--- config.mk ---
export PLATFORM = asap7
export DESIGN_NAME = uart_rx_core
export DESIGN_NICKNAME = d
export VERILOG_FILES = /design/src/rtl/uart_pkg.sv /design/src/rtl/uart_rx_core_bit_timer.sv /design/src/rtl/uart_rx_core.sv
export SDC_FILE = /design/constraint.sdc
export NUM_CORES = 1
export LEC_CHECK = 0
export BUFFER_PORTS_ARGS = -buffer_cell BUFx2_ASAP7_75t_R
export CORE_UTILIZATION = 40
export CORNER = BC
export CTS_BUF_LIST = BUFx2_ASAP7_75t_R
export DETAILED_ROUTE_END_ITERATION = 10
export PLACE_DENSITY = 0.56
export SYNTH_ARGS = -nofsm -noshare
export SYNTH_HDL_FRONTEND = slang
export SYNTH_SLANG_ARGS = --single-unit
export TNS_END_PERCENT = 30
--- constraint.sdc ---
# times in ps, capacitances in fF
create_clock -name clk -period 230 [get_ports clk]
set_input_delay 11.5 -clock clk [delete_from_list [all_inputs] [get_ports clk]]
set_output_delay 11.5 -clock clk [all_outputs]
set_load 3 [all_outputs]
--- src/rtl/uart_pkg.sv ---
// uart_pkg: types and default constants shared by the UART receive path,
// the TX side and the one_shot benches.
//   rx_state_t        receive FSM state encoding (IDLE, START, DATA, STOP)
//   CLKS_PER_BIT_DEF  default clk cycles per UART bit
//   DATA_BITS_DEF     default data bits per frame
package uart_pkg;

  typedef enum logic [1:0] {
    IDLE,
    START,
    DATA,
    STOP
  } rx_state_t;

  localparam int CLKS_PER_BIT_DEF = 16;
  localparam int DATA_BITS_DEF    = 8;

endpackage

--- src/rtl/uart_rx_core_bit_timer.sv ---
// rx_bit_timer: clock counter that times UART bit periods for the receiver.
//   clk        system clock, rising-edge
//   rst        asynchronous active-high reset
//   clear      synchronous clear of the counter (dominates enable)
//   enable     advance the counter by one this cycle
//   half_tick  count == CLKS_PER_BIT/2-1 (mid-start-bit sample point)
//   full_tick  count == CLKS_PER_BIT-1   (one full bit period elapsed)
module rx_bit_timer
  import uart_pkg::*;
#(
  parameter int CLKS_PER_BIT = CLKS_PER_BIT_DEF
) (
  input  logic clk,
  input  logic rst,
  input  logic clear,
  input  logic enable,
  output logic half_tick,
  output logic full_tick
);

  localparam int CNT_W = $clog2(CLKS_PER_BIT);

  logic [CNT_W-1:0] count;

  always_ff @(posedge clk or posedge rst) begin
    if (rst) begin
      count <= '0;
    end else if (clear) begin
      count <= '0;
    end else if (enable) begin
      count <= count + CNT_W'(1);
    end
  end

  assign half_tick = (count == CNT_W'(CLKS_PER_BIT / 2 - 1));
  assign full_tick = (count == CNT_W'(CLKS_PER_BIT - 1));

endmodule

--- src/rtl/uart_rx_core.sv ---
// uart_rx_core: UART receive deserialiser triggered by the one_shot start pulse.
//   clk          system clock, rising-edge
//   RST          asynchronous active-high reset
//   start_pulse  one-cycle pulse marking the start-bit falling edge
//   rx           synchronised serial line, idle high
//   data_out     last correctly framed byte, LSB = first bit received
//   data_valid   one-cycle strobe, data_out is new this cycle
//   frame_err    one-cycle strobe, stop bit sampled low and byte discarded
//   busy         high whenever the FSM is not IDLE
module uart_rx_core
  import uart_pkg::*;
#(
  parameter int CLKS_PER_BIT = CLKS_PER_BIT_DEF,
  parameter int DATA_BITS    = DATA_BITS_DEF
) (
  input  logic                 clk,
  input  logic                 RST,
  input  logic                 start_pulse,
  input  logic                 rx,
  output logic [DATA_BITS-1:0] data_out,
  output logic                 data_valid,
  output logic                 frame_err,
  output logic                 busy
);

  localparam int IDX_W = $clog2(DATA_BITS + 1);

  rx_state_t            state;
  logic [IDX_W-1:0]     bit_idx;
  logic [DATA_BITS-1:0] shift_reg;
  logic                 timer_clear;
  logic                 timer_enable;
  logic                 half_tick;
  logic                 full_tick;

  rx_bit_timer #(
    .CLKS_PER_BIT(CLKS_PER_BIT)
  ) u_bit_timer (
    .clk      (clk),
    .rst      (RST),
    .clear    (timer_clear),
    .enable   (timer_enable),
    .half_tick(half_tick),
    .full_tick(full_tick)
  );

  // Holding the counter cleared throughout IDLE means it is already zero on
  // the cycle after start_pulse is captured, so START counts from 0.
  always_comb begin
    timer_clear  = 1'b0;
    timer_enable = 1'b0;
    case (state)
      IDLE:  timer_clear = 1'b1;
      START: begin
        timer_enable = 1'b1;
        timer_clear  = half_tick;
      end
      DATA, STOP: begin
        timer_enable = 1'b1;
        timer_clear  = full_tick;
      end
      default: timer_clear = 1'b1;
    endcase
  end

  always_ff @(posedge clk or posedge RST) begin
    if (RST) begin
      state      <= IDLE;
      bit_idx    <= '0;
      shift_reg  <= '0;
      data_out   <= '0;
      data_valid <= 1'b0;
      frame_err  <= 1'b0;
      busy       <= 1'b0;
    end else begin
      data_valid <= 1'b0;
      frame_err  <= 1'b0;
      case (state)
        IDLE: begin
          if (start_pulse) begin
            state <= START;
            busy  <= 1'b1;
          end
        end
        START: begin
          if (half_tick) begin
            if (!rx) begin
              state   <= DATA;
              bit_idx <= '0;
            end else begin
              // line went back high before mid-bit: treat as a glitch
              state <= IDLE;
              busy  <= 1'b0;
            end
          end
        end
        DATA: begin
          if (full_tick) begin
            shift_reg <= {rx, shift_reg[DATA_BITS-1:1]};
            bit_idx   <= bit_idx + IDX_W'(1);
            if (bit_idx == IDX_W'(DATA_BITS - 1)) begin
              state <= STOP;
            end
          end
        end
        STOP: begin
          if (full_tick) begin
            if (rx) begin
              data_out   <= shift_reg;
              data_valid <= 1'b1;
            end else begin
              frame_err <= 1'b1;
            end
            state <= IDLE;
            busy  <= 1'b0;
          end
        end
        default: begin
          state <= IDLE;
          busy  <= 1'b0;
        end
      endcase
    end
  end

endmodule
==> results by group, run 1 <==
Run status
  • Status: completed

Synthesis
  • Synthesized area per cell: around 0.15 um^2
  • Ranking of synthesized cells by area: DFFASRHQNx1, AOI21x1, AND2x2
  • Yosys reg bits: 29
  • Sequential share of the synthesized area: about half
  • Ys Warns: 1
  • Top FF cell, synth: DFFASRHQNx1
  • Xor/xnor share of the synthesized area: 2.268%
  • Adder-Cell Fraction of Synth Area: 0%
  • Post-synth ARST share: 100.0%
  • Cell area after synthesis: 21.21 um^2
  • Cell variety after synth: 28
  • Share of the synthesized area in the top cell type: 51.82%
  • Largest family of logic cells by synthesized area: simple AND/OR/NAND/NOR gates
  • Syn Inst Count: approximately 140
  • Synth area leader: DFFASRHQNx1
  • Simple-Gate Fraction of Synth Area: 19.38%
  • Complex-gate fraction of the synthesized area: between 10% and 20%

Layout
  • Area delta synth->final: 19.24%
  • Design area: 25.30 um^2
  • Fin cells: 239
  • Fraction of layout cells with a size suffix above 1: between 30% and 40%
  • Antenna cells: 0
  • Fin nets: 190
  • Most frequent cells in the layout: DFFASRHQNx1, TIEHIx1, BUFx2, INVx1, AND2x2
  • Fillers: about 280

Clock tree
  • Clock buffer depth: 2
  • Worst-Skew Late Latency: 36 ps
  • H-tree levels: 2
  • Clock transition at path regs: 21 ps
  • Clock Tree Root: BUFx2
  • CTS sink count: 29
  • Resize count post-CTS: 0
  • CTS tree: done
  • Setup bufs post-CTS: 0
  • Cts bufs inserted: 5

Power
  • P_leak: approximately 12 nW
  • Tot Pwr: between 0.0004 and 0.0005 W
  • Pwr Density: about 18,000 nW/um^2
  • Clock power frac: 22.3%
  • Peak VDD IR: 3.945 mV
  • Sw Ratio: 39.47%
  • Net Sw Power: 0.0001835 W
  • Comb pwr share: a little over a third
  • Reg power frac: 41.1%
  • Cell internal pwr: roughly 0.00028 W

Global route
  • Total track usage: 5.211%
  • First-pass GRT wire length: 570 um
  • Number of global-route vias before repair: between 1,000 and 1,500
  • Largest net degree at the start of global routing: 30
  • Remaining global-route overflow: 0

Critical path
  • Crit path DAT: 225 ps
  • Required @ worst endpoint: 252 ps
  • Crit-path cells: OR4x1 -> OR3x2 -> OR3x4 -> OAI21x1
  • Setup CP Type: flop to flop
  • CP Buf/Inv Count: 0
  • Family with the most delay on the worst path: simple AND/OR/NAND/NOR gates
  • Setup crit end kind: flop
  • Startpoint Class: flop
  • Largest stage delay, worst path: between 50 and 60 ps
  • Worst path slowest cell: DFFASRHQNx1
  • CP max FO: 12

Floorplan
  • Die width: 9.282 um
  • Die Span Y: ~9.3 um
  • Initial core utilization: 41.76%
  • # IOs: 15
  • Core box area: between 50 and 60 um^2
  • Row count: 26
  • Full die area: approximately 86 um^2

Placement
  • Buffers added on ports: 14
  • Placed inst area: 24.60 um^2
  • Pre-CTS WS: 31.99 ps
  • RePlAce Congestion: 0.4939
  • DP HPWL: 240.2 um
  • Placed Cells incl. Taps: 229

STA
  • Final worst-path setup slack: 27.19 ps
  • Max Slew Vio Count: 0
  • Period Utilization, post-route: 88.18%
  • RSZ-0062 raised after global routing: no
  • F_max: roughly 4900 MHz
  • Final setup vio count: 0
  • Fin crit period: 202.8 ps
  • Worst Tran Pin Value: ~180 ps
  • Final Hold Vio Count: 0
  • Setup Skew: 2.631 ps
  • Worst slew margin relative to its limit: 44.47%
  • Setup TNS: 0 ps

Min path
  • Min-delay worst type: input pin to flop

Routing
  • Drt via density: 5.544
  • Remaining antenna violation count after routing: 0
  • Post-Route WL: approximately 330 um
  • Drt first-iter violations: 3
  • WL/cell: 1.364 um
  • Detailed Routing Iterations Pass 1: 2
  • Post-route DRC: 0
  • Via count: 1,325

Flow run
  • # Max-Cap Violations: 0
[metal layers]
| metal | track usage [%] | share of wire, % | vias to the layer above | routed length, um |
|---|---|---|---|---|
| M1 | - | - | 519 | - |
| M2 | 10.74 | 39 | 746 | 127 |
| M3 | 10.46 | 52 | 47 | 169 |
| M4 | 1.983 | 5.8 | 13 | 19 |
| M5 | 2.318 | 2.8 | 0 | 9 |
| M6 | 0 | 0 | 0 | 0 |
| M7 | 0 | 0 | - | 0 |
[path summary, 6_finish.rpt]
check                                     start            to  slack (ps)  cells after the start
min reg2reg                        shift_reg[0]  shift_reg[0]          42                      1
max reg2reg                u_bit_timer.count[0]    bit_idx[1]          27                      4
min in group asynchronous                   RST    data_valid          18                      2
min                                          rx    data_valid           3                      3
max in group asynchronous                   RST    bit_idx[2]         184                      2
max                        u_bit_timer.count[0]    bit_idx[1]          27                      4
[Yosys cell counts, types with 3 or more instances]
| cell type | n |
|---|---|
| OA21x2 | 4 |
| OA211x2 | 3 |
| NAND2x1 | 4 |
| AND2x2 | 17 |
| AOI21x1 | 15 |
| OAI21x1 | 5 |
| OR3x1 | 4 |
| NOR2x1 | 4 |
| OR4x2 | 3 |
| DFFASRHQNx1 | 29 |
| INVx1 | 21 |
| XOR2x2 | 3 |
| AND3x1 | 6 |
[metrics by stage]
stage                     util [%]  hold WS [ps]
final                        49.80         2.541
after CTS                    49.80         2.357
after global routing         49.80         1.225
after detailed placement     48.42         32.70
after global placement       48.42         32.45
after floorplan                  -         10.29
[worst min-delay path: stages]
cell and delay [ps]:
BUFx2 10, BUFx2 18, AND3x1 13
[logic make-up after synthesis]
logic type,after synthesis
AO/OA/AOI/OAI,34
flip-flops,29
buffers and inverters,27
AND/OR/NAND/NOR,44
XOR/XNOR,3
other,1
[power by group through the flow]
stage                     clock (W)  combinational [W]  sequential (W)
after detailed placement          0           0.000169        0.000195
after global routing       0.000111           0.000179        0.000192
final                      0.000104           0.000170        0.000191
after CTS                  0.000106           0.000171        0.000191
after floorplan                   0           0.000168        0.000184
after global placement            0           0.000167        0.000194
[layout make-up]
cell class,count,area (um^2),share of cell area [%]
tie,29,1.268,5.014
sequential,29,10.99,43.46
clock buffer,6,0.4374,1.729
inverter,21,0.9185,3.631
timing repair buffer,19,1.429,5.648
tap,52,1.516,5.994
clock inverter,2,0.1166,0.4611
multi-input combinational,81,8.617,34.06
[repair_timing]
action                                  in CTS  in global routing
endpoints found under the setup margin       0                  0
hold buffers                                 2                  0
endpoints found under the hold margin        5                  0
(Power assumes the default switching activity.)
==> run 2, diff against run 1 <==
--- a/config.mk
+++ b/config.mk
@@ -6,6 +6,7 @@
 export NUM_CORES = 1
 export LEC_CHECK = 0
 export BUFFER_PORTS_ARGS = -buffer_cell BUFx2_ASAP7_75t_R
+export CORE_ASPECT_RATIO = 0.8
 export CORE_UTILIZATION = 40
 export CORNER = BC
 export CTS_BUF_LIST = BUFx2_ASAP7_75t_R
@@ -14,4 +15,3 @@
 export SYNTH_ARGS = -nofsm -noshare
 export SYNTH_HDL_FRONTEND = slang
 export SYNTH_SLANG_ARGS = --single-unit
-export TNS_END_PERCENT = 30
==> run 2 against run 1 <==
  * Sequential share of layout area increased by 0.28 points
  * First-iteration DRC count increased to 3.7 times the previous value
  * Critical path depth unchanged
  * Maximum frequency increased by 1.6%
  * Global-route usage increased by 0.16 points
  * Worst hold slack got worse by 0.36 ps
  * Critical endpoint unchanged
  * Largest power group unchanged
==> results by group, run 2 (synthesized netlist as in run 1, its figures left out) <==
Critical path
  • R2R Setup Slk: 30 ps (+3 ps)
  • Largest stage delay, worst path: 55 ps (about the same)
  • Family with the most delay on the worst path: simple AND/OR/NAND/NOR gates
  • Required @ worst endpoint: 253 ps (about the same)
  • Setup crit end kind: flop
  • Startpoint Class: flop
  • Crit path DAT: 223 ps (-2 ps)
  • Worst r2r src: u_bit_timer.count[0]
  • Worst reg2reg endpoint: bit_idx[1]
  • CP max FO: 12 (unchanged)
  • Worst path slowest cell: DFFASRHQNx1
  • Crit-path cells: OR4x1 -> OR3x2 -> OR3x4 -> OAI21x1
  • CP Buf/Inv Count: 0 (unchanged)
  • Setup CP Type: flop to flop
  • Reg2Reg Depth: 4 (unchanged)
  • Crit path capture: bit_idx[1]
  • Levels on crit path: 4 (unchanged)
  • Worst Setup SP: u_bit_timer.count[0]

Power
  • Pwr Density: 18,620 nW/um^2 (+1.4%)
  • P_leak: 12.49 nW (+0.13%)
  • Net Sw Power: 0.0001850 W (+0.82%)
  • Comb pwr share: 35.5% (-1.1 points)
  • Peak VDD IR: 6.324 mV (+60%)
  • Reg power frac: 41.9% (+0.8 points)
  • Sw Ratio: 39.51% (about the same)
  • Cell internal pwr: 0.0002832 W (+0.66%)
  • Clock power frac: 22.6% (+0.3 points)

Layout
  • Fin nets: 190 (unchanged)
  • Fillers: 274 (-1.8%)
  • Fraction of layout cells with a size suffix above 1: 32.09% (unchanged)
  • Antenna cells: 0 (unchanged)
  • Area delta synth->final: 18.49%
  • Design area: 25.14 um^2 (-0.63%)
  • Most frequent cells in the layout: DFFASRHQNx1, TIEHIx1, BUFx2, INVx1, AND2x2
  • Util after Layout: 49.97% (+0.17 points)

Global route
  • Busiest grt layer: M2
  • Number of global-route vias before repair: 1,283 (+1.4%)
  • Grt M3 use: 9.478% (-0.98 points)
  • First-pass GRT wire length: 566 um (-0.70%)
  • Largest net degree at the start of global routing: 30 (unchanged)
  • Total track usage: 5.369% (+0.16 points)
  • Remaining global-route overflow: 0 (unchanged)
  • GRT M4 Usage: 2.217% (+0.23 points)
  • M2 Usage GRT: 12.52% (+1.8 points)

STA
  • Worst Tran Pin Value: 179.9 ps (+2.158 ps)
  • Final Hold Vio Count: 0 (unchanged)
  • Final setup vio count: 0 (unchanged)
  • RSZ-0062 raised after global routing: no
  • Fin crit period: 199.6 ps (-3.160 ps)
  • Max Slew Vio Count: 0 (unchanged)
  • F_max: 5009 MHz (+1.6%)
  • Period Utilization, post-route: 86.80% (-1.4 points)
  • Worst slew margin relative to its limit: 43.80% (-0.67 points)
  • Setup TNS: 0 ps (unchanged)
  • Setup Skew: 3.471 ps (+0.8395 ps)
  • Final worst-path setup slack: 30.35 ps (+3.160 ps)

Flow run
  • # Max-Cap Violations: 0 (unchanged)

Clock tree
  • Cts bufs inserted: 5 (unchanged)
  • Setup bufs post-CTS: 0 (unchanged)
  • Clock transition at path regs: 22 ps (about the same)
  • H-tree levels: 2 (unchanged)
  • Hold-fix buffers, CTS: 2 (unchanged)
  • Resize count post-CTS: 0 (unchanged)
  • CTS sink count: 29 (unchanged)
  • Worst-Skew Late Latency: 37 ps (about the same)
  • Clock buffer depth: 2 (unchanged)
  • CTS tree: done
  • Clock Tree Root: BUFx2

Routing
  • Post-route DRC: 0 (unchanged)
  • WL/cell: 1.429 um (+4.8%)
  • Via count: 1,318 (-0.53%)
  • Drt first-iter violations: 11 (+8)
  • Post-Route WL: 333 um (+2.1%)
  • Remaining antenna violation count after routing: 0 (unchanged)
  • Drt via density: 5.657 (+2.0%)
  • Detailed Routing Iterations Pass 1: 3 (+1)

Run status
  • Status: completed

Floorplan
  • Full die area: 86.35 um^2 (+0.22%)
  • # IOs: 15 (unchanged)
  • Die width: 10.14 um (+9.3%)
  • Row count: 23 (-12%)
  • Initial core utilization: 42.17% (+0.41 points)
  • Die Span Y: 8.514 um (-8.3%)
  • Core box area: 50.30 um^2 (-0.98%)

Min path
  • Min-delay worst type: input pin to flop
  • Min-delay src: rx

Placement
  • Pre-CTS WS: 33.37 ps (+1.383 ps)
  • RePlAce Congestion: 0.4907 (-0.65%)
  • DP HPWL: 247.2 um (+2.9%)
  • Buffers added on ports: 14 (unchanged)
  • Placed inst area: 24.42 um^2 (-0.71%)
==> run 2: cell count changes in the layout (fill, tap and decap cells not counted) <==
cell | previous run | this run
INVx3 | 0 | 1
INVx2 | 2 | 1
==> run 2: power by group through the flow <==
stage                     Sequential, W  Combinational, W  Clock [W]
after CTS                      0.000196          0.000166   0.000108
after global routing           0.000199          0.000176   0.000114
after floorplan                0.000184          0.000168          0
after detailed placement       0.000201          0.000165          0
final                          0.000196          0.000166   0.000106
after global placement         0.000200          0.000164          0
==> run 2: per-stage QoR <==
stage	instances	total power, W	hold slack, ps
after global routing	233	0.0004885	1.483
after detailed placement	223	0.0003658	32.13
after floorplan	166	0.0003518	10.29
after global placement	223	0.0003635	31.88
final	233	0.0004681	2.185
after CTS	233	0.0004709	2.046
==> run 2: area by class of cell <==
class | count | area [um^2] | share of cell area [%]
flip-flops and latches | 29 | 10.99 | 43.74
tie cells | 29 | 1.268 | 5.046
repair buffers | 19 | 1.429 | 5.684
multi-input cells | 81 | 8.617 | 34.28
inverters | 21 | 0.9185 | 3.654
clock buffers | 6 | 0.4374 | 1.740
clock inverters | 2 | 0.1312 | 0.5220
well taps | 46 | 1.341 | 5.336
==> run 2: per-layer routing <==
| layer | vias up | wire length [um] |
|---|---|---|
| M7 | - | 0 |
| M6 | 0 | 0 |
| M5 | 0 | 11 |
| M4 | 17 | 22 |
| M3 | 46 | 148 |
| M2 | 736 | 151 |
| M1 | 519 | - |
==> run 2: worst min path at each step <==
stage | endpoint | depth (start not counted)
2_1_floorplan | data_valid | 1
3_3_place_gp | data_valid | 2
3_5_place_dp | data_valid | 2
4_1_cts | data_valid | 3
5_1_grt | data_valid | 3
6_report | data_valid | 3
==> run 2: worst min-delay path, cell delays in order <==
cell	delay (ps)
BUFx2	10
BUFx2	18
AND3x1	13
==> run 3, diff against run 2 <==
--- a/config.mk
+++ b/config.mk
@@ -11,6 +11,7 @@
 export CORNER = BC
 export CTS_BUF_LIST = BUFx2_ASAP7_75t_R
 export DETAILED_ROUTE_END_ITERATION = 10
+export HOLD_SLACK_MARGIN = 12.0
 export PLACE_DENSITY = 0.56
 export SYNTH_ARGS = -nofsm -noshare
 export SYNTH_HDL_FRONTEND = slang
==> constraint.sdc (replaced) <==
# times in ps, capacitances in fF
create_clock -name clk -period 200 [get_ports clk]
set_input_delay 10 -clock clk [delete_from_list [all_inputs] [get_ports clk]]
set_output_delay 10 -clock clk [all_outputs]
set_load 3 [all_outputs]
==> run 3 against run 2 <==
  * Die area is the same
  * Highest routed layer unchanged
  * Final area grew 2.4%
  * Critical endpoint unchanged
  * Largest power group is now combinational cells
  * Clock skew shrank 0.16 ps
==> results by group, run 3 (synthesized netlist as in run 1, its figures left out) <==
Run status
  • Status: completed

Critical path
  • Setup CP Type: flop to flop
  • Required @ worst endpoint: 224 ps (-29 ps)
  • Crit path DAT: 215 ps (-8 ps)
  • CP max FO: 9 (-3)
  • Startpoint Class: flop
  • Setup crit end kind: flop

Floorplan
  • Die Span Y: 8.514 um (unchanged)
  • Core box area: 50.30 um^2 (unchanged)
  • # IOs: 15 (unchanged)
  • Row count: 23 (unchanged)
  • Full die area: 86.35 um^2 (unchanged)
  • Die width: 10.14 um (unchanged)
  • Initial core utilization: 42.17% (unchanged)

Min path
  • Min-delay worst type: input pin to flop

Layout
  • Util after Layout: 51.19% (+1.2 points)
  • Design area: 25.75 um^2 (+2.4%)
  • FF/Latch Area: 10.99 um^2 (unchanged)
  • Fraction of layout cells with a size suffix above 1: 34.54% (+2.5 points)
  • Antenna cells: 0 (unchanged)
  • Fin nets: 197 (+3.7%)
  • Area delta synth->final: 21.37%
  • Fillers: 276 (+0.73%)
  • Area of the multi-input gates: 8.617 um^2 (unchanged)
  • Most frequent cells in the layout: DFFASRHQNx1, TIEHIx1, BUFx2, INVx1, AND2x2

Global route
  • First-pass GRT wire length: 562 um (-0.71%)
  • Number of global-route vias before repair: 1,232 (-4.0%)
  • Total track usage: 5.432% (+0.063 points)
  • Remaining global-route overflow: 0 (unchanged)
  • Largest net degree at the start of global routing: 30 (unchanged)

Clock tree
  • CTS sink count: 29 (unchanged)
  • H-tree levels: 2 (unchanged)
  • Clock Tree Root: BUFx2
  • Setup bufs post-CTS: 0 (unchanged)
  • Cts bufs inserted: 5 (unchanged)
  • Clock buffer depth: 2 (unchanged)
  • CTS tree: done
  • Clock transition at path regs: 22 ps (about the same)
  • Worst-Skew Late Latency: 37 ps (about the same)

STA
  • Final setup vio count: 0 (unchanged)
  • Worst Tran Pin Value: 71.56 ps (-108.3 ps)
  • Final Hold Vio Count: 0 (unchanged)
  • Worst slew margin relative to its limit: 77.64% (+34 points)
  • Max Slew Vio Count: 0 (unchanged)
  • Fin crit period: 190.8 ps (-8.834 ps)
  • F_max: 5241 MHz (+4.6%)
  • Setup TNS: 0 ps (unchanged)
  • Setup Skew: 3.310 ps (-0.1609 ps)
  • RSZ-0062 raised after global routing: no
  • Period Utilization, post-route: 95.41% (+8.6 points)
  • Final hold slack: 14.57 ps (+12.38 ps)

Routing
  • M3 wire length: 156 um (+5.4%)
  • Remaining antenna violation count after routing: 0 (unchanged)
  • Drt first-iter violations: 14 (+3)
  • WL/cell: 1.429 um (about the same)
  • Post-Route WL: 343 um (+3.0%)
  • M4 wire len: 24 um (+9.1%)
  • M2 WL: 151 um (unchanged)
  • Detailed Routing Iterations Pass 1: 2 (-1)
  • Post-route DRC: 0 (unchanged)
  • Via count: 1,359 (+3.1%)
  • Drt via density: 5.663 (+0.10%)

Power
  • Pwr Density: 21,460 nW/um^2 (+15%)
  • P_leak: 13.06 nW (+4.5%)
  • Peak VDD IR: 8.253 mV (+31%)

Placement
  • Placed inst area: 24.74 um^2 (+1.3%)
  • Buffers added on ports: 14 (unchanged)
  • DP HPWL: 247.7 um (+0.20%)
  • RePlAce Congestion: 0.4917 (+0.20%)

Flow run
  • # Max-Cap Violations: 0 (unchanged)
## run 3: path summary, 6_finish.rpt
check,startpoint,to,slack [ps],cells after the start
min in group asynchronous,RST,data_out[0],16,5
worst min register to register,shift_reg[0],data_out[0],38,1
max in group asynchronous,RST,bit_idx[0],160,5
worst max-delay path,u_bit_timer.count[1],bit_idx[1],9,4
worst min-delay path,rx,data_valid,15,4
worst max register to register,u_bit_timer.count[1],bit_idx[1],9,4
## run 3: critical path, cell delays in order, from the launching register on
cell and delay [ps]:
DFFASRHQNx1 54, OR4x1 40, OR3x2 39, OR3x4 37
OAI21x1 6
## run 3: layout make-up
cell class	instances	area share, %
Sequential cell	29	42.70
Multi-Input combinational cell	81	33.47
Timing Repair Buffer	26	7.928
Tap cell	46	5.210
Tie cell	29	4.926
Inverter	21	3.567
Clock buffer	6	1.699
Clock inverter	2	0.5096
## run 3: timing repair
action | CTS | global route
hold buffers | 6 | 0
gates resized for setup | 0 | 0
endpoints found under the hold margin | 35 | 0
## run 3: power breakdown
| group | internal [W] | switching (W) | total (W) |
|---|---|---|---|
| Combinational | 0.000104 | 0.000119 | 0.000223 |
| Clock | 0.0000442 | 0.0000788 | 0.000123 |
| Sequential | 0.000186 | 0.0000208 | 0.000206 |
| Total | 0.000334 | 0.000219 | 0.000553 |
## run 3: per-layer routing
layer / global-route usage, % / share of wire (%) / vias to the layer above
M1: - / - / 533
M2: 12.94 / 44 / 766
M3: 9.250 / 45 / 45
M4: 2.217 / 7.0 / 15
M5: 2.494 / 2.9 / 0
M6: 0 / 0 / 0
M7: 0 / 0 / -
## run 3: stage by stage
stage / power, W / cells / worst slack, ps
after floorplan: 0.0004046 / 166 / 23.39
after global placement: 0.0004286 / 226 / 15.28
after detailed placement: 0.0004315 / 226 / 12.63
after CTS: 0.0005559 / 240 / 10.48
after global routing: 0.0005741 / 240 / 7.633
final: 0.0005525 / 240 / 9.187
